[src/rtl/rv32_bus_arbiter_if.sv]
// Channel request/response signals plus the single downstream bus of rv32_bus_arbiter.
// master: arbiter view (drives the bus); slave: requesting channels and the bus target.
interface rv32_bus_arbiter_if #(
    parameter int CHANNELS   = 2,
    parameter int ADDR_WIDTH = 32,
    parameter int DATA_WIDTH = 32
);
    localparam int MASK_WIDTH = DATA_WIDTH / 8;

    logic [CHANNELS*ADDR_WIDTH-1:0] ch_address_in;
    logic [CHANNELS-1:0]            ch_read_in;
    logic [CHANNELS-1:0]            ch_write_in;
    logic [CHANNELS*MASK_WIDTH-1:0] ch_write_mask_in;
    logic [CHANNELS*DATA_WIDTH-1:0] ch_write_value_in;
    logic [CHANNELS-1:0]            ch_ready_out;
    logic [DATA_WIDTH-1:0]          ch_read_value_out;

    logic [ADDR_WIDTH-1:0]          bus_address_out;
    logic                           bus_read_out;
    logic                           bus_write_out;
    logic [MASK_WIDTH-1:0]          bus_write_mask_out;
    logic [DATA_WIDTH-1:0]          bus_write_value_out;
    logic [DATA_WIDTH-1:0]          bus_read_value_in;
    logic                           bus_ready_in;

    modport master (
        input  ch_address_in, ch_read_in, ch_write_in, ch_write_mask_in, ch_write_value_in,
        input  bus_read_value_in, bus_ready_in,
        output ch_ready_out, ch_read_value_out,
        output bus_address_out, bus_read_out, bus_write_out, bus_write_mask_out, bus_write_value_out
    );

    modport slave (
        output ch_address_in, ch_read_in, ch_write_in, ch_write_mask_in, ch_write_value_in,
        output bus_read_value_in, bus_ready_in,
        input  ch_ready_out, ch_read_value_out,
        input  bus_address_out, bus_read_out, bus_write_out, bus_write_mask_out, bus_write_value_out
    );
endinterface

[src/rtl/rv32_bus_arbiter.sv]
// Single-outstanding bus arbiter: IDLE grant -> ACCESS (held until bus_ready_in) -> RESPOND pulse; 3 cycles minimum.
// Grant policy: fixed lowest-index priority, or round-robin when RV32_ARB_ROUND_ROBIN_EN is defined.
module rv32_bus_arbiter #(
    parameter int CHANNELS   = 2,
    parameter int ADDR_WIDTH = 32,
    parameter int DATA_WIDTH = 32
) (
    input  logic               clk,
    input  logic               reset,
    rv32_bus_arbiter_if.master io
);
    localparam int MASK_WIDTH = DATA_WIDTH / 8;
    localparam int GW         = (CHANNELS > 1) ? $clog2(CHANNELS) : 1;

    typedef enum logic [1:0] {IDLE, ACCESS, RESPOND} state_t;

    state_t                state_q, state_d;
    logic [GW-1:0]         grant_q, grant_d;
    logic [ADDR_WIDTH-1:0] addr_q, addr_d;
    logic [MASK_WIDTH-1:0] mask_q, mask_d;
    logic [DATA_WIDTH-1:0] wval_q, wval_d;
    logic [DATA_WIDTH-1:0] rdata_q, rdata_d;
    logic                  rd_q, rd_d;
    logic                  wr_q, wr_d;
`ifdef RV32_ARB_ROUND_ROBIN_EN
    logic [GW-1:0]         ptr_q, ptr_d;
`endif

    logic [CHANNELS-1:0]   req;
    logic                  grant_vld;
    logic [GW-1:0]         grant_idx;
    logic [ADDR_WIDTH-1:0] sel_addr;
    logic [MASK_WIDTH-1:0] sel_mask;
    logic [DATA_WIDTH-1:0] sel_wval;
    logic                  sel_rd;
    logic                  sel_wr;
    logic [CHANNELS-1:0]   ch_ready;

    // Descending loops: the last hit (lowest index in the pass) wins.
    always_comb begin
        req       = io.ch_read_in | io.ch_write_in;
        grant_vld = 1'b0;
        grant_idx = '0;
`ifdef RV32_ARB_ROUND_ROBIN_EN
        for (int i = CHANNELS - 1; i >= 0; i--) begin
            if (req[i] && (i <= int'(ptr_q))) begin
                grant_vld = 1'b1;
                grant_idx = GW'(i);
            end
        end
        // Channels above the pointer come first in the cyclic search.
        for (int i = CHANNELS - 1; i >= 0; i--) begin
            if (req[i] && (i > int'(ptr_q))) begin
                grant_vld = 1'b1;
                grant_idx = GW'(i);
            end
        end
`else
        for (int i = CHANNELS - 1; i >= 0; i--) begin
            if (req[i]) begin
                grant_vld = 1'b1;
                grant_idx = GW'(i);
            end
        end
`endif
    end

    always_comb begin
        sel_addr = '0;
        sel_mask = '0;
        sel_wval = '0;
        sel_rd   = 1'b0;
        sel_wr   = 1'b0;
        for (int i = 0; i < CHANNELS; i++) begin
            if (GW'(i) == grant_idx) begin
                sel_addr = io.ch_address_in[i*ADDR_WIDTH +: ADDR_WIDTH];
                sel_mask = io.ch_write_mask_in[i*MASK_WIDTH +: MASK_WIDTH];
                sel_wval = io.ch_write_value_in[i*DATA_WIDTH +: DATA_WIDTH];
                sel_rd   = io.ch_read_in[i];
                sel_wr   = io.ch_write_in[i];
            end
        end
    end

    always_ff @(posedge clk) begin
        if (reset) begin
            state_q <= IDLE;
        end else begin
            state_q <= state_d;
        end
    end

    always_comb begin
        state_d = state_q;
        case (state_q)
            IDLE:    if (grant_vld) state_d = ACCESS;
            ACCESS:  if (io.bus_ready_in) state_d = RESPOND;
            RESPOND: state_d = IDLE;
            default: state_d = IDLE;
        endcase
    end

    always_comb begin
        grant_d = grant_q;
        addr_d  = addr_q;
        mask_d  = mask_q;
        wval_d  = wval_q;
        rdata_d = rdata_q;
        rd_d    = rd_q;
        wr_d    = wr_q;
`ifdef RV32_ARB_ROUND_ROBIN_EN
        ptr_d   = ptr_q;
`endif
        case (state_q)
            IDLE: begin
                rd_d = 1'b0;
                wr_d = 1'b0;
                if (grant_vld) begin
                    grant_d = grant_idx;
                    addr_d  = sel_addr;
                    mask_d  = sel_mask;
                    wval_d  = sel_wval;
                    // A combined read+write request goes out as a write.
                    wr_d    = sel_wr;
                    rd_d    = sel_rd & ~sel_wr;
`ifdef RV32_ARB_ROUND_ROBIN_EN
                    ptr_d   = grant_idx;
`endif
                end
            end
            ACCESS: begin
                if (io.bus_ready_in) begin
                    rd_d = 1'b0;
                    wr_d = 1'b0;
                    if (rd_q) rdata_d = io.bus_read_value_in;
                end
            end
            default: begin
                rd_d = 1'b0;
                wr_d = 1'b0;
            end
        endcase
    end

    always_ff @(posedge clk) begin
        if (reset) begin
            grant_q <= '0;
            addr_q  <= '0;
            mask_q  <= '0;
            wval_q  <= '0;
            rdata_q <= '0;
            rd_q    <= 1'b0;
            wr_q    <= 1'b0;
`ifdef RV32_ARB_ROUND_ROBIN_EN
            ptr_q   <= GW'(CHANNELS - 1);
`endif
        end else begin
            grant_q <= grant_d;
            addr_q  <= addr_d;
            mask_q  <= mask_d;
            wval_q  <= wval_d;
            rdata_q <= rdata_d;
            rd_q    <= rd_d;
            wr_q    <= wr_d;
`ifdef RV32_ARB_ROUND_ROBIN_EN
            ptr_q   <= ptr_d;
`endif
        end
    end

    // Gated by reset so a transaction abandoned in RESPOND never pulses.
    always_comb begin
        ch_ready = '0;
        if ((state_q == RESPOND) && !reset) begin
            for (int i = 0; i < CHANNELS; i++) begin
                ch_ready[i] = (GW'(i) == grant_q);
            end
        end
    end

    assign io.ch_ready_out        = ch_ready;
    assign io.ch_read_value_out   = rdata_q;
    assign io.bus_address_out     = addr_q;
    assign io.bus_read_out        = rd_q;
    assign io.bus_write_out       = wr_q;
    assign io.bus_write_mask_out  = mask_q;
    assign io.bus_write_value_out = wval_q;
endmodule

[src/flat_wrapper.sv]
// flat-port wrapper written by rule: the top's interface ports become plain ports
module rv32_bus_arbiter_flat 
#(
    parameter int CHANNELS   = 2,
    parameter int ADDR_WIDTH = 32,
    parameter int DATA_WIDTH = 32
)
  (clk, reset, io_ch_address_in, io_ch_read_in, io_ch_write_in, io_ch_write_mask_in, io_ch_write_value_in, io_bus_read_value_in, io_bus_ready_in, io_ch_ready_out, io_ch_read_value_out, io_bus_address_out, io_bus_read_out, io_bus_write_out, io_bus_write_mask_out, io_bus_write_value_out);
  rv32_bus_arbiter_if #(.CHANNELS(CHANNELS), .ADDR_WIDTH(ADDR_WIDTH), .DATA_WIDTH(DATA_WIDTH)) io_i ();
  input  logic clk;
  input  logic reset;
  input wire logic [$bits(io_i.ch_address_in)-1:0] io_ch_address_in;
  input wire logic [$bits(io_i.ch_read_in)-1:0] io_ch_read_in;
  input wire logic [$bits(io_i.ch_write_in)-1:0] io_ch_write_in;
  input wire logic [$bits(io_i.ch_write_mask_in)-1:0] io_ch_write_mask_in;
  input wire logic [$bits(io_i.ch_write_value_in)-1:0] io_ch_write_value_in;
  input wire logic [$bits(io_i.bus_read_value_in)-1:0] io_bus_read_value_in;
  input wire logic [$bits(io_i.bus_ready_in)-1:0] io_bus_ready_in;
  output wire logic [$bits(io_i.ch_ready_out)-1:0] io_ch_ready_out;
  output wire logic [$bits(io_i.ch_read_value_out)-1:0] io_ch_read_value_out;
  output wire logic [$bits(io_i.bus_address_out)-1:0] io_bus_address_out;
  output wire logic [$bits(io_i.bus_read_out)-1:0] io_bus_read_out;
  output wire logic [$bits(io_i.bus_write_out)-1:0] io_bus_write_out;
  output wire logic [$bits(io_i.bus_write_mask_out)-1:0] io_bus_write_mask_out;
  output wire logic [$bits(io_i.bus_write_value_out)-1:0] io_bus_write_value_out;
  assign io_i.ch_address_in = io_ch_address_in;
  assign io_i.ch_read_in = io_ch_read_in;
  assign io_i.ch_write_in = io_ch_write_in;
  assign io_i.ch_write_mask_in = io_ch_write_mask_in;
  assign io_i.ch_write_value_in = io_ch_write_value_in;
  assign io_i.bus_read_value_in = io_bus_read_value_in;
  assign io_i.bus_ready_in = io_bus_ready_in;
  assign io_ch_ready_out = io_i.ch_ready_out;
  assign io_ch_read_value_out = io_i.ch_read_value_out;
  assign io_bus_address_out = io_i.bus_address_out;
  assign io_bus_read_out = io_i.bus_read_out;
  assign io_bus_write_out = io_i.bus_write_out;
  assign io_bus_write_mask_out = io_i.bus_write_mask_out;
  assign io_bus_write_value_out = io_i.bus_write_value_out;
  rv32_bus_arbiter #(.CHANNELS(CHANNELS), .ADDR_WIDTH(ADDR_WIDTH), .DATA_WIDTH(DATA_WIDTH)) u_core (.clk(clk), .reset(reset), .io(io_i));
endmodule
[config.mk]
export PLATFORM = asap7
export DESIGN_NAME = rv32_bus_arbiter_flat
export DESIGN_NICKNAME = d
export VERILOG_FILES = /design/src/rtl/rv32_bus_arbiter_if.sv /design/src/rtl/rv32_bus_arbiter.sv /design/src/flat_wrapper.sv
export SDC_FILE = /design/constraint.sdc
export NUM_CORES = 1
export LEC_CHECK = 0
export ABC_AREA = 1
export BUFFER_PORTS_ARGS = -buffer_cell BUFx4_ASAP7_75t_R
export CAP_MARGIN = 20
export CELL_PAD_IN_SITES_DETAIL_PLACEMENT = 0
export CELL_PAD_IN_SITES_GLOBAL_PLACEMENT = 2
export CORE_MARGIN = 2
export CORE_UTILIZATION = 28
export CORNER = BC
export CTS_BUF_LIST = BUFx2_ASAP7_75t_R BUFx4_ASAP7_75t_R BUFx8_ASAP7_75t_R
export DETAILED_ROUTE_END_ITERATION = 7
export PLACE_DENSITY = 0.89
export SETUP_SLACK_MARGIN = 10.0
export SLEW_MARGIN = 10
export SYNTH_ARGS = -nofsm -noshare
export SYNTH_HDL_FRONTEND = slang
export SYNTH_SLANG_ARGS = --single-unit
[constraint.sdc]
# times in ps, capacitances in fF
create_clock -name clk -period 165 [get_ports clk]
set_input_delay 33 -clock clk [delete_from_list [all_inputs] [get_ports clk]]
set_output_delay 33 -clock clk [all_outputs]
set_load 2 [all_outputs]
# ---- Yosys cells after proc, flatten, opt, wreduce, memory -nomap -nowiden
# Cells that the tools add are included.
dict set report word_totals {
  out_inout_bits 104
  regBits 105
  inputBits 175
}
dict set report op_classes {
  reduce_logical 6
  n_eq_ne 4
  mux 17
  bitwise 4
}
# op n
set ops {}
lappend ops {{$mux 32} 2}
lappend ops {{$mux 1} 8}
lappend ops {{$mux 2} 3}
lappend ops {{$mux 4} 1}
lappend ops {{$pmux 1 s2} 2}
lappend ops {{$pmux 2 s2} 1}
lappend ops {{$reduce_and 2->1} 2}
lappend ops {{$reduce_and 3->1} 1}
lappend ops {{$eq 2x1->1 const B} 1}
lappend ops {{$eq 2x2->1 const B} 1}
lappend ops {{$logic_not 2->1} 1}
lappend ops {{$ne 2x1->1 const B} 1}
lappend ops {{$ne 2x2->1 const B} 1}
lappend ops {{$not 1->1} 2}
lappend ops {{$or 2x2->2} 1}
lappend ops {{$and 1x1->1} 1}
lappend ops {{$logic_and 1x1->1} 1}
lappend ops {{$logic_not 1->1} 1}

# ---- Logic depth before layout (Yosys ltp)
# Gate-level depths: netlist of run 1.
dict set report depth {
  ltp_word 8
  depth_mapped 7
}

# ---- Least setup slack after synthesis of run 1
# No wires, ideal clock.
dict set report synth_timing {
  path_kind {input to output}
  from {input reset}
  to {output io_ch_ready_out[0]}
  cell_stages 5
  t_required_ps 132.0
  slack_ps -16.9
  t_arrival_ps 148.9
  cell_sequence {BUFx2 INVx1 BUFx3 BUFx2 AND4x1}
}
dict set report synth_via {
  elab_chain_cells 3
}
# element line
set synth_rtl {}
lappend synth_rtl {{from (decl)} flat_wrapper.sv:11} ;# input logic reset;
lappend synth_rtl {{$logic_not 1->1} rv32_bus_arbiter.sv:174} ;# if ((state_q == RESPOND) && !reset) begin
lappend synth_rtl {{$logic_and 1x1->1} rv32_bus_arbiter.sv:174}
lappend synth_rtl {{$mux 2} rv32_bus_arbiter.sv:174}
lappend synth_rtl {{to (decl)} flat_wrapper.sv:19} ;# output wire logic [$bits(io_i.ch_ready_out)-1:0] io_ch_ready_out;
# Every way passes these cells.

# ---- Final worst setup path of run 1
dict set report layout_timing {
  from {register u_core.state_q[0]}
  to {output io_ch_ready_out[1]}
}
dict set report layout_via {
  elab_chain_cells 3
}
# element line
set layout_rtl {}
lappend layout_rtl {{from (decl)} rv32_bus_arbiter.sv:17} ;# state_t state_q, state_d;
lappend layout_rtl {{from (signal assigned)} rv32_bus_arbiter.sv:89} ;# state_q <= state_d;
lappend layout_rtl {{$eq 2x2->1} rv32_bus_arbiter.sv:174}
lappend layout_rtl {{$logic_and 1x1->1} rv32_bus_arbiter.sv:174}
lappend layout_rtl {{$mux 2} rv32_bus_arbiter.sv:174}
# Every way passes these cells.

==> results of run 1 <==
[worst max-delay path, cell delays in order (launching register included)]
cell      delay, ps
DFFHQNx1         43
BUFx3            16
AND4x1           22
BUFx4f           15
[cells by family (layout without fill, tap and decap cells)]
logic type	after synthesis	in the layout	share of synthesized area
AO/OA/AOI/OAI	275	275	0.343
buffers and inverters	239	790	0.133
AND/OR/NAND/NOR	153	154	0.196
flip-flops	105	105	0.328
[flip-flops by register name (all words and copies together), names as in the netlist]
name,flops
u_core.io.ch_read_value_out,32
u_core.io.bus_read_out,1
u_core.io.bus_address_out,32
u_core.io.bus_write_mask_out,4
u_core.io.bus_write_value_out,32
u_core.state_q,2
u_core.grant_q,1
u_core.io.bus_write_out,1
[through the flow]
stage               worst slack, ps  hold slack (ps)  setup TNS, ps  cell area [µm²]  power, µW
finish                        -18.1             5.61           -215              163       3130
global route                  -26.3             1.40           -970              163       3250
CTS                           -23.0             2.17           -183              154       3020
detailed placement            -6.97             36.2           -216              130       2170
global placement              -6.69             35.9           -202              130       2170
floorplan                     -2.18             33.5          -18.8             94.0       1730
[repair_timing]
action	4_1_cts	5_1_grt
setup buffers	95	47
pin swaps	3	33
hold endpoints to repair	104	0
cloned	6	3
hold buffers	102	0
gates resized for setup	180	86
setup endpoints to repair	133	204
[cell usage after synthesis, drive strengths merged]
library cell / n / area (µm²)
AND4: 2 / 0.204
AND3: 1 / 0.0875
OR2: 1 / 0.0875
AOI21: 174 / 20.3
NAND2: 8 / 0.700
OAI21: 100 / 11.7
BUF: 61 / 4.56
NAND3: 67 / 10.7
NOR2: 72 / 6.30
DFFHQN: 105 / 30.6
AND2: 2 / 0.175
OA21: 1 / 0.102
INV: 178 / 7.81
[metal layers]
metal	track usage	up-vias	part of all wire	wire [µm]
M1	-	3522	-	-
M2	0.147	4340	0.36	1110
M3	0.136	426	0.46	1390
M4	0.0430	153	0.11	348
M5	0.0307	0	0.064	196
M6	0	0	0	0
M7	0	-	0	0
[worst max path at each step]
stage | start | end | slack [ps]
global placement | io_ch_write_in[1] | u_core.io.bus_address_out[31] | -7
floorplan | u_core.state_q[0] | u_core.io.bus_write_value_out[28] | -2
finish | u_core.state_q[0] | io_ch_ready_out[1] | -18
global route | u_core.state_q[0] | io_ch_ready_out[0] | -26
CTS | u_core.state_q[0] | io_ch_ready_out[1] | -23
detailed placement | io_ch_write_in[1] | u_core.io.bus_address_out[31] | -7
[final cells by class]
class                      instances  area [µm²]  area share
inverter                         178        8.21      0.0505
clock buffer                       9       0.919     0.00565
tap                              134        3.91      0.0240
clock inverter                     7        1.76      0.0108
timing repair buffer             596        62.7       0.385
sequential                       105        30.6       0.188
multi-input combinational        429        54.5       0.335
[placed cells by master, fill, tap and decap left out]
cell / Yosys / routed
AND2x2: 2 / 2
AND3x1: 1 / 1
AND4x1: 2 / 2
AOI21x1: 174 / 174
BUFx12f: 0 / 19
BUFx2: 53 / 102
BUFx24: 0 / 2
BUFx3: 8 / 163
BUFx4: 0 / 183
BUFx4f: 0 / 84
BUFx6f: 0 / 52
CKINVDCx6p67: 0 / 2
CKINVDCx8: 0 / 1
CKINVDCx9p33: 0 / 1
DFFHQNx1: 105 / 105
INVx1: 176 / 152
INVx2: 2 / 24
INVx3: 0 / 1
INVx4: 0 / 2
INVx5: 0 / 1
INVx8: 0 / 1
NAND2x1: 8 / 5
NAND2x2: 0 / 4
NAND3x1: 67 / 67
NOR2x1: 72 / 6
NOR2x2: 0 / 66
OA21x2: 1 / 1
OAI21x1: 100 / 100
OR2x2: 1 / 1
[where the power goes]
group          internal, µW  leakage (µW)  switching, µW
combinational           754        0.0893            673
sequential             1070        0.0170           29.9
clock                   185       0.00149            421
total                  2010         0.108           1120
==> summary.md, run 1 <==
| Metric | Value |
|---|---|
| Status | `finished with violations` |
| Failing checks | `setup timing` |
| WP data required | `132 ps` |
| Max Buffers Root-to-Sink | `2` |
| Reg-to-Reg Start | `u_core.state_q[1]` |
| Seq/Total Area, Yosys | `0.328` |
| DRC Markers | `0` |
| Clock Latency Late Sink | `53 ps` |
| Setup violations, final | `58` |
| Startpoint types | `flip-flop` |
| Top-level I/O count | `279` |
| Global-route wire length before repair | `4600 µm` |
| Reg2reg end | `u_core.io.bus_write_value_out[3]` |
| Num CTS Buffers | `9` |
| Hold Crit Class | `primary input to flip-flop` |
| WL final | `3040 µm` |
| RSZ-0062 raised after global routing | `true` |
| Yosys cell types | `15` |
| Fin crit period | `183 ps` |
| Finished Layout Cells | `1458` |
| Flops & latches, synth | `105` |
| Hold_sp | `reset` |
| Worst-path clk slew | `28 ps` |
| Relative slew margins | `0.742` |
| CP Max Fanout | `3` |
| Ys Warns | `1` |
| Fin util | `0.494` |
| DR iter-0 viols | `105` |
| Post-DR wirelength/cell | `2.08 µm` |
| Root Driver | `BUFx4` |
| Gr ovfl total | `0` |
| CTS H-tree depth | `3` |
| Area of the core | `329 µm²` |
| Via count | `8441` |
| Fmax | `5460 MHz` |
| Initial Util | `0.284` |
| Hpwl dp | `2290 µm` |
| Die Area | `495 µm²` |
| Layout Skew | `3.95 ps` |
| Layout area overhead | `74.2%` |
| Cell count after placement | `1190` |
| Syn Nets | `947` |
| Vias in the first global route | `8212` |
| Drt first pass iters | `4` |
| Maximum vdd drop | `6.21 mV` |
| Power density over the cells | `19300 nW/µm²` |
| Synth Instances | `772` |
| Final worst setup slack | `-18.1 ps` |
| Worst-Margin Slew | `82.7 ps` |
| Share of cells above drive strength 1 | `0.538` |
| Crit end category | `primary output` |
| Hold path cells | `3` |
| All-layer global routing usage | `0.0727` |
| CP Data Arrival Time | `150 ps` |
| Post-Syn Area | `93.4 µm²` |
| Worst R2R Path Depth | `8` |
| Antenna cell count | `0` |
| Final hold vios | `0` |
| CTS tree | `built` |
| Critical path class | `flip-flop to primary output` |
| Pin count of the biggest net entering global routing | `31` |
| Tcrit/Tclk final | `1.11` |
| Final nets | `1494` |
| Hold Path End | `u_core.grant_q` |
| Setup slack, reg-to-reg | `-7 ps` |
| P_leak | `0.108 µW` |
| I/O Buffers | `278` |
| Die Width | `22.3 µm` |
| Clock sinks | `105` |
| Site row count | `67` |
| Die H | `22.3 µm` |
| Fillers | `1609` |
| Routed vias/inst | `5.79` |
| Final Max Tran Viols | `0` |
| Antenna Nets Post-Route | `0` |
| # Max-Cap Violations | `0` |
| GPL Wtd Cong | `0.546` |
| Syn_area_per_cell | `0.121 µm²` |
Note: power is estimated with default switching activity, not from simulation.
==> run 2: changes to the inputs <==
- ABC_AREA: 1 -> not set
- CORE_UTILIZATION: 28 -> 26
==> summary.md, run 2 <==
| Metric | Value |
|---|---|
| Sw Ratio | `0.303 (was 0.358)` |
| RSZ-0062 raised after global routing | `true (unchanged)` |
| Simple-Gate Fraction of Synth Area | `0.217 (was 0.196)` |
| I/O Buffers | `278 (unchanged)` |
| Cell with the most instances after synthesis | `INVx1 (unchanged)` |
| Fmax | `5350 MHz (was 5460 MHz)` |
| Global-route wire length before repair | `3800 µm (was 4600 µm)` |
| Tcrit/Tclk final | `1.13 (was 1.11)` |
| Commonest cells in the synthesized netlist | `INVx1 (110), DFFHQNx1 (105), NAND2x1 (101) (was INVx1 (176), AOI21x1 (174), DFFHQNx1 (105))` |
| Power density over the cells | `21600 nW/µm² (was 19300 nW/µm²)` |
| Synth Instances | `627 (was 772)` |
| Crit end category | `primary output (unchanged)` |
| Die Area | `441 µm² (was 495 µm²)` |
| Largest family of logic cells by synthesized area | `compound AO/OA/AOI/OAI gates (unchanged)` |
| Maximum vdd drop | `4.80 mV (was 6.21 mV)` |
| DRC Markers | `0 (unchanged)` |
| Commonest non-fill, non-tap cell in the layout | `BUFx4 (unchanged)` |
| # Max-Cap Violations | `0 (unchanged)` |
| Die Width | `21 µm (was 22.3 µm)` |
| Worst-path clk slew | `26 ps (was 28 ps)` |
| All-layer global routing usage | `0.0690 (was 0.0727)` |
| Area of the core | `283 µm² (was 329 µm²)` |
| Layout Skew | `3.34 ps (was 3.95 ps)` |
| Reg-to-Reg Start | `u_core.state_q[0] (was u_core.state_q[1])` |
| Syn Nets | `802 (was 947)` |
| WL final | `2600 µm (was 3040 µm)` |
| TNS Setup | `-933 ps (was -215 ps)` |
| Top area cells in the synthesized netlist | `DFFHQNx1 (41%), OA211x2 (16%), NAND2x1 (12%), AO21x1 (8.1%), AND3x1 (7.9%) (was DFFHQNx1 (33%), AOI21x1 (22%), OAI21x1 (12%), NAND3x1 (12%), INVx1 (8.2%))` |
| Xor and xnor area share after synthesis | `0 (unchanged)` |
| Hold_sp | `io_bus_read_value_in[31] (was reset)` |
| Via count | `7073 (was 8441)` |
| Seq/Total Area, Yosys | `0.407 (was 0.328)` |
| Commonest non-fill, non-tap cells in the layout | `BUFx4 (183), INVx1 (107), BUFx4f (104), BUFx3 (104), DFFHQNx1 (104) (was BUFx4 (183), AOI21x1 (174), BUFx3 (163), INVx1 (152), DFFHQNx1 (105))` |
| M3 routed WL | `1070 µm (was 1390 µm)` |
| Ys Warns | `1 (unchanged)` |
| Final hold vios | `0 (unchanged)` |
| Hpwl dp | `1870 µm (was 2290 µm)` |
| Status | `finished with violations (unchanged)` |
| Final nets | `1188 (was 1494)` |
| Setup violations, final | `101 (was 58)` |
| Synthesized-area fraction occupied by adder cells | `0 (unchanged)` |
| Final worst setup slack | `-21.8 ps (was -18.1 ps)` |
| Hold Crit Class | `primary input to flip-flop (unchanged)` |
| DR iter-0 viols | `159 (was 105)` |
| Drt first pass iters | `4 (unchanged)` |
| Failing checks | `setup timing (unchanged)` |
| M4 wire len | `348 µm (unchanged)` |
| Max Buffers Root-to-Sink | `2 (unchanged)` |
| Critical path class | `flip-flop to primary output (unchanged)` |
| Gr ovfl total | `0 (unchanged)` |
| DRT M2 WL | `913 µm (was 1110 µm)` |
| Relative slew margins | `0.654 (was 0.742)` |
| Sw power | `836 µW (was 1120 µW)` |
| Routed vias/inst | `6.19 (was 5.79)` |
| Top_reg_cell synth | `DFFHQNx1 (unchanged)` |
| Yosys cell types | `21 (was 15)` |
| Antenna cell count | `0 (unchanged)` |
| Fin crit period | `187 ps (was 183 ps)` |
| Top-level I/O count | `279 (unchanged)` |
| Worst setup startpoint | `u_core.state_q[0] (unchanged)` |
| Num CTS Buffers | `9 (unchanged)` |
| Clock sinks | `105 (unchanged)` |
| Syn_area_per_cell | `0.120 µm² (was 0.121 µm²)` |
| Logic pwr share | `0.394 (was 0.455)` |
| Ys async rst share | `0 (unchanged)` |
| Final Max Tran Viols | `0 (unchanged)` |
| Sequential share of power | `0.408 (was 0.351)` |
| Int Pwr | `1920 µW (was 2010 µW)` |
| WP data required | `132 ps (about the same)` |
| Synth top area share | `0.407 (was 0.328)` |
| P_leak | `0.0961 µW (was 0.108 µW)` |
| CTS tree | `built (unchanged)` |
| Clock Latency Late Sink | `50 ps (was 53 ps)` |
| Die H | `21 µm (was 22.3 µm)` |
| Post-Syn Area | `75.1 µm² (was 93.4 µm²)` |
| Total Power | `2760 µW (was 3130 µW)` |
| CTS H-tree depth | `3 (unchanged)` |
| Pin count of the biggest net entering global routing | `48 (was 31)` |
| Compound-gate portion of the synthesized area | `0.244 (was 0.343)` |
| Share of cells above drive strength 1 | `0.624 (was 0.538)` |
| Site row count | `62 (was 67)` |
| Flops & latches, synth | `105 (unchanged)` |
| Leading area contributor after synthesis | `DFFHQNx1 (unchanged)` |
| Startpoint types | `flip-flop (unchanged)` |
| Worst-Margin Slew | `111 ps (was 82.7 ps)` |
| CP Data Arrival Time | `154 ps (was 150 ps)` |
| CP Max Fanout | `5 (was 3)` |
| Root Driver | `BUFx4 (unchanged)` |
| Clock power share | `0.199 (was 0.193)` |
| GPL Wtd Cong | `0.551 (was 0.546)` |
| Initial Util | `0.266 (was 0.284)` |
| Post-DR wirelength/cell | `2.28 µm (was 2.08 µm)` |
| Layout area overhead | `70.2% (was 74.2%)` |
| Vias in the first global route | `6629 (was 8212)` |
| Antenna Nets Post-Route | `0 (unchanged)` |
==> run 2: changes by cell type after synthesis, moves of 69 or more <==
cell	delta
NAND2x1	+93
NOR2x1	-69
AOI21x1	-173
OA211x2	+100
AO21x1	+70
OAI21x1	-100
==> run 2: per-layer routing <==
metal  track usage  vias up  part of all wire
M4          0.0426      189              0.13
M1               -     2849                 -
M2           0.141     3566              0.35
M6               0        0                 0
M3           0.118      469              0.41
M7               0        -                 0
M5          0.0418        0              0.10
==> run 2: path summary, 6_finish.rpt <==
check	slack [ps]	to	depth (start not counted)
worst max register to register	-18	u_core.io.ch_read_value_out[17]	6
worst max-delay path	-22	io_ch_ready_out[0]	3
worst min register to register	49	u_core.io.bus_write_out	2
worst min-delay path	4	u_core.io.ch_read_value_out[31]	2
==> run 2: power by group through the flow <==
stage | registers, µW | clock network [µW] | logic (µW)
finish | 1130 | 548 | 1090
global route | 1130 | 584 | 1130
CTS | 1120 | 560 | 989
detailed placement | 1170 | 0 | 771
global placement | 1170 | 0 | 769
floorplan | 1160 | 0 | 445
==> run 2: final cells by class <==
type	instances	area, µm²
Timing Repair Buffer	428	47.5
Multi-Input combinational cell	359	39.3
Tap cell	124	3.62
Inverter	110	4.86
Fill cell	1384	155
Sequential cell	105	30.6
Clock buffer	12	1.24
Clock inverter	4	0.831
==> run 2: what timing repair did <==
action | CTS | global route
gates resized for setup | 125 | 120
endpoints found under the hold margin | 1 | 0
pin swaps | 10 | 8
hold buffers | 1 | 0
gates cloned | 17 | 3
setup buffers | 87 | 21
endpoints found under the setup margin | 201 | 206
==> run 2: per-stage QoR <==
stage | area, µm² | hold WS (ps) | utilization | setup slack [ps] | cells
final | 128 | 4.18 | 0.452 | -21.8 | 1142
after global routing | 128 | 0.196 | 0.452 | -27.6 | 1142
after CTS | 122 | 2.18 | 0.430 | -24.2 | 1121
after detailed placement | 105 | 46.9 | 0.373 | -15.4 | 1001
after global placement | 105 | 46.4 | 0.373 | -12.8 | 1001
after floorplan | 75.7 | 27.7 | - | 1.23 | 627
==> run 2: cell families after synthesis <==
logic type             count (synthesis)
AND/OR/NAND/NOR                      183
buffers and inverters                164
AO/OA/AOI/OAI                        175
flip-flops                           105
==> run 2: worst max-delay path, stage by stage, from the launching register on <==
cell,delay (ps)
DFFHQNx2,48
BUFx6f,17
AND4x1,24
BUFx4f,15
==> run 3: changes to the inputs <==
- CORE_ASPECT_RATIO: not set -> 1.5
==> summary.md, run 3 (synthesized netlist as in run 2, its figures left out) <==
| Metric | Value |
|---|---|
| CP Max Fanout | `3 (was 5)` |
| Worst R2R Path Depth | `9 (was 6)` |
| P_leak | `0.0953 µW (was 0.0961 µW)` |
| Commonest non-fill, non-tap cell in the layout | `BUFx4 (unchanged)` |
| RSZ-0062 raised after global routing | `true (unchanged)` |
| All-layer global routing usage | `0.0729 (was 0.0690)` |
| Vias in the first global route | `6866 (was 6629)` |
| Antenna Nets Post-Route | `0 (unchanged)` |
| WL final | `2830 µm (was 2600 µm)` |
| Fmax | `5080 MHz (was 5350 MHz)` |
| Failing checks | `setup timing (unchanged)` |
| Final Max Tran Viols | `0 (unchanged)` |
| WP data required | `132 ps (about the same)` |
| Clock Latency Late Sink | `52 ps (was 50 ps)` |
| M3 routed WL | `1310 µm (was 1070 µm)` |
| Post-DR wirelength/cell | `2.30 µm (was 2.28 µm)` |
| Die Width | `17.9 µm (was 21 µm)` |
| Int Pwr | `1940 µW (was 1920 µW)` |
| DRC Markers | `0 (unchanged)` |
| Setup slack, reg-to-reg | `-26 ps (was -18 ps)` |
| Commonest non-fill, non-tap cells in the layout | `BUFx4 (183), BUFx3 (138), INVx1 (107), DFFHQNx1 (105), BUFx4f (103) (was BUFx4 (183), INVx1 (107), BUFx4f (104), BUFx3 (104), DFFHQNx1 (104))` |
| Fillers | `1416 (was 1384)` |
| Startpoint types | `flip-flop (unchanged)` |
| Final nets | `1246 (was 1188)` |
| Hpwl dp | `2070 µm (was 1870 µm)` |
| Setup violations, final | `103 (was 101)` |
| Max Buffers Root-to-Sink | `2 (unchanged)` |
| Tcrit/Tclk final | `1.19 (was 1.13)` |
| Logic pwr share | `0.397 (was 0.394)` |
| Die Area | `444 µm² (was 441 µm²)` |
| Final hold vios | `0 (unchanged)` |
| Worst-Margin Slew | `74.3 ps (was 111 ps)` |
| Die H | `24.8 µm (was 21 µm)` |
| DR iter-0 viols | `109 (was 159)` |
| Layout Skew | `3.28 ps (was 3.34 ps)` |
| Reg-to-Reg Start | `u_core.state_q[0] (unchanged)` |
| Cell count after placement | `1042 (was 1001)` |
| Via count | `7318 (was 7073)` |
| Final worst setup slack | `-31.7 ps (was -21.8 ps)` |
| Top-level I/O count | `279 (unchanged)` |
| Relative slew margins | `0.768 (was 0.654)` |
| Clock power share | `0.202 (was 0.199)` |
| Hold Crit Class | `primary input to flip-flop (unchanged)` |
| Worst hold slack | `3.21 ps (was 4.18 ps)` |
| Drt first pass iters | `3 (was 4)` |
| Sw power | `856 µW (was 836 µW)` |
| Critical path class | `flip-flop to primary output (unchanged)` |
| Antenna cell count | `0 (unchanged)` |
| Gr ovfl total | `0 (unchanged)` |
| Sw Ratio | `0.306 (was 0.303)` |
| CTS tree | `built (unchanged)` |
| CTS H-tree depth | `3 (unchanged)` |
| Share of cells above drive strength 1 | `0.612 (was 0.624)` |
| Layout area overhead | `73.0% (was 70.2%)` |
| Global-route wire length before repair | `3990 µm (was 3800 µm)` |
| Initial Util | `0.265 (was 0.266)` |
| I/O Buffers | `278 (unchanged)` |
| Sequential share of power | `0.401 (was 0.408)` |
| # Max-Cap Violations | `0 (unchanged)` |
| Finished Layout Cells | `1228 (was 1142)` |
| Reg area | `30.6 µm² (about the same)` |
| Fin crit period | `197 ps (was 187 ps)` |
| DRT M2 WL | `934 µm (was 913 µm)` |
| Fin util | `0.458 (was 0.452)` |
| Num CTS Buffers | `9 (unchanged)` |
| Worst-path clk slew | `26 ps (about the same)` |
| GPL Wtd Cong | `0.556 (was 0.551)` |
| Hold path cells | `2 (unchanged)` |
| Maximum vdd drop | `5.81 mV (was 4.80 mV)` |
| Pin count of the biggest net entering global routing | `48 (unchanged)` |
| CP Data Arrival Time | `164 ps (was 154 ps)` |
| Site row count | `76 (was 62)` |
| M4 wire len | `327 µm (was 348 µm)` |
| Power density over the cells | `21500 nW/µm² (was 21600 nW/µm²)` |
| Reg2reg end | `u_core.io.bus_write_value_out[5] (was u_core.io.ch_read_value_out[17])` |
| Hold_sp | `io_bus_read_value_in[31] (unchanged)` |
| Crit end category | `primary output (unchanged)` |
| Multi-input gate area | `37.4 µm² (was 39.3 µm²)` |
| TNS Setup | `-1797 ps (was -933 ps)` |
| Clock sinks | `105 (unchanged)` |
| Root Driver | `BUFx4 (unchanged)` |
| Area of the core | `284 µm² (was 283 µm²)` |
| Routed vias/inst | `5.96 (was 6.19)` |
| Hold Path End | `u_core.io.ch_read_value_out[31] (unchanged)` |
| Status | `finished with violations (unchanged)` |
==> run 3: cell types whose count changed in the layout (fill, tap and decap cells not counted), sizes merged <==
cell,before,now
BUF,440,495
OR4,2,3
INV,112,115
CKINVDC,2,1
==> run 3: worst max-delay path by stage <==
stage	slack, ps	start	to
finish	-32	u_core.state_q[0]	io_ch_ready_out[1]
global route	-39	u_core.state_q[0]	io_ch_ready_out[1]
CTS	-34	u_core.state_q[0]	io_ch_ready_out[1]
detailed placement	-12	io_ch_read_in[0]	u_core.io.bus_address_out[13]
global placement	-11	io_ch_read_in[0]	u_core.io.bus_address_out[13]
floorplan	1	u_core.state_q[1]	u_core.io.ch_read_value_out[5]
==> run 3: area by class of cell <==
type | instances | share of cell area
multi-input combinational | 360 | 0.288
timing repair buffer | 485 | 0.390
clock buffer | 10 | 0.00841
tap | 152 | 0.0341
clock inverter | 6 | 0.00639
inverter | 110 | 0.0374
sequential | 105 | 0.236
==> run 3: stage by stage <==
step | instance area (µm²) | total power [µW] | worst slack [ps]
final | 130 | 2790 | -31.7
after global routing | 130 | 2880 | -39.4
after CTS | 122 | 2690 | -33.6
after detailed placement | 107 | 1950 | -12.2
after global placement | 107 | 1950 | -10.8
after floorplan | 75.7 | 1610 | 1.23
==> run 3: layer usage <==
layer	up-vias	share of wire	GRT usage
M1	2968	-	-
M2	3729	0.33	0.129
M3	456	0.46	0.143
M4	165	0.12	0.0427
M5	0	0.090	0.0443
M6	0	0	0
M7	-	0	0
==> run 3: critical path: stages (launching register included) <==
cell,delay (ps)
DFFHQNx1,44
BUFx3,18
INVx2,5
OR4x1,22
INVx1,8
BUFx4f,13
==> run 3: what timing repair did <==
action,CTS,global route
gates cloned,14,5
pin swaps,9,16
hold endpoints to repair,1,23
endpoints found under the setup margin,205,205
resized for setup,146,58
setup buffers,96,33
hold buffers,2,23
==> run 3: power by group through the flow <==
stage	Combinational, µW	Clock [µW]	Sequential [µW]
6_report	1110	564	1120
5_1_grt	1160	600	1130
4_1_cts	1000	573	1120
3_5_place_dp	784	0	1170
3_3_place_gp	783	0	1170
2_1_floorplan	445	0	1160
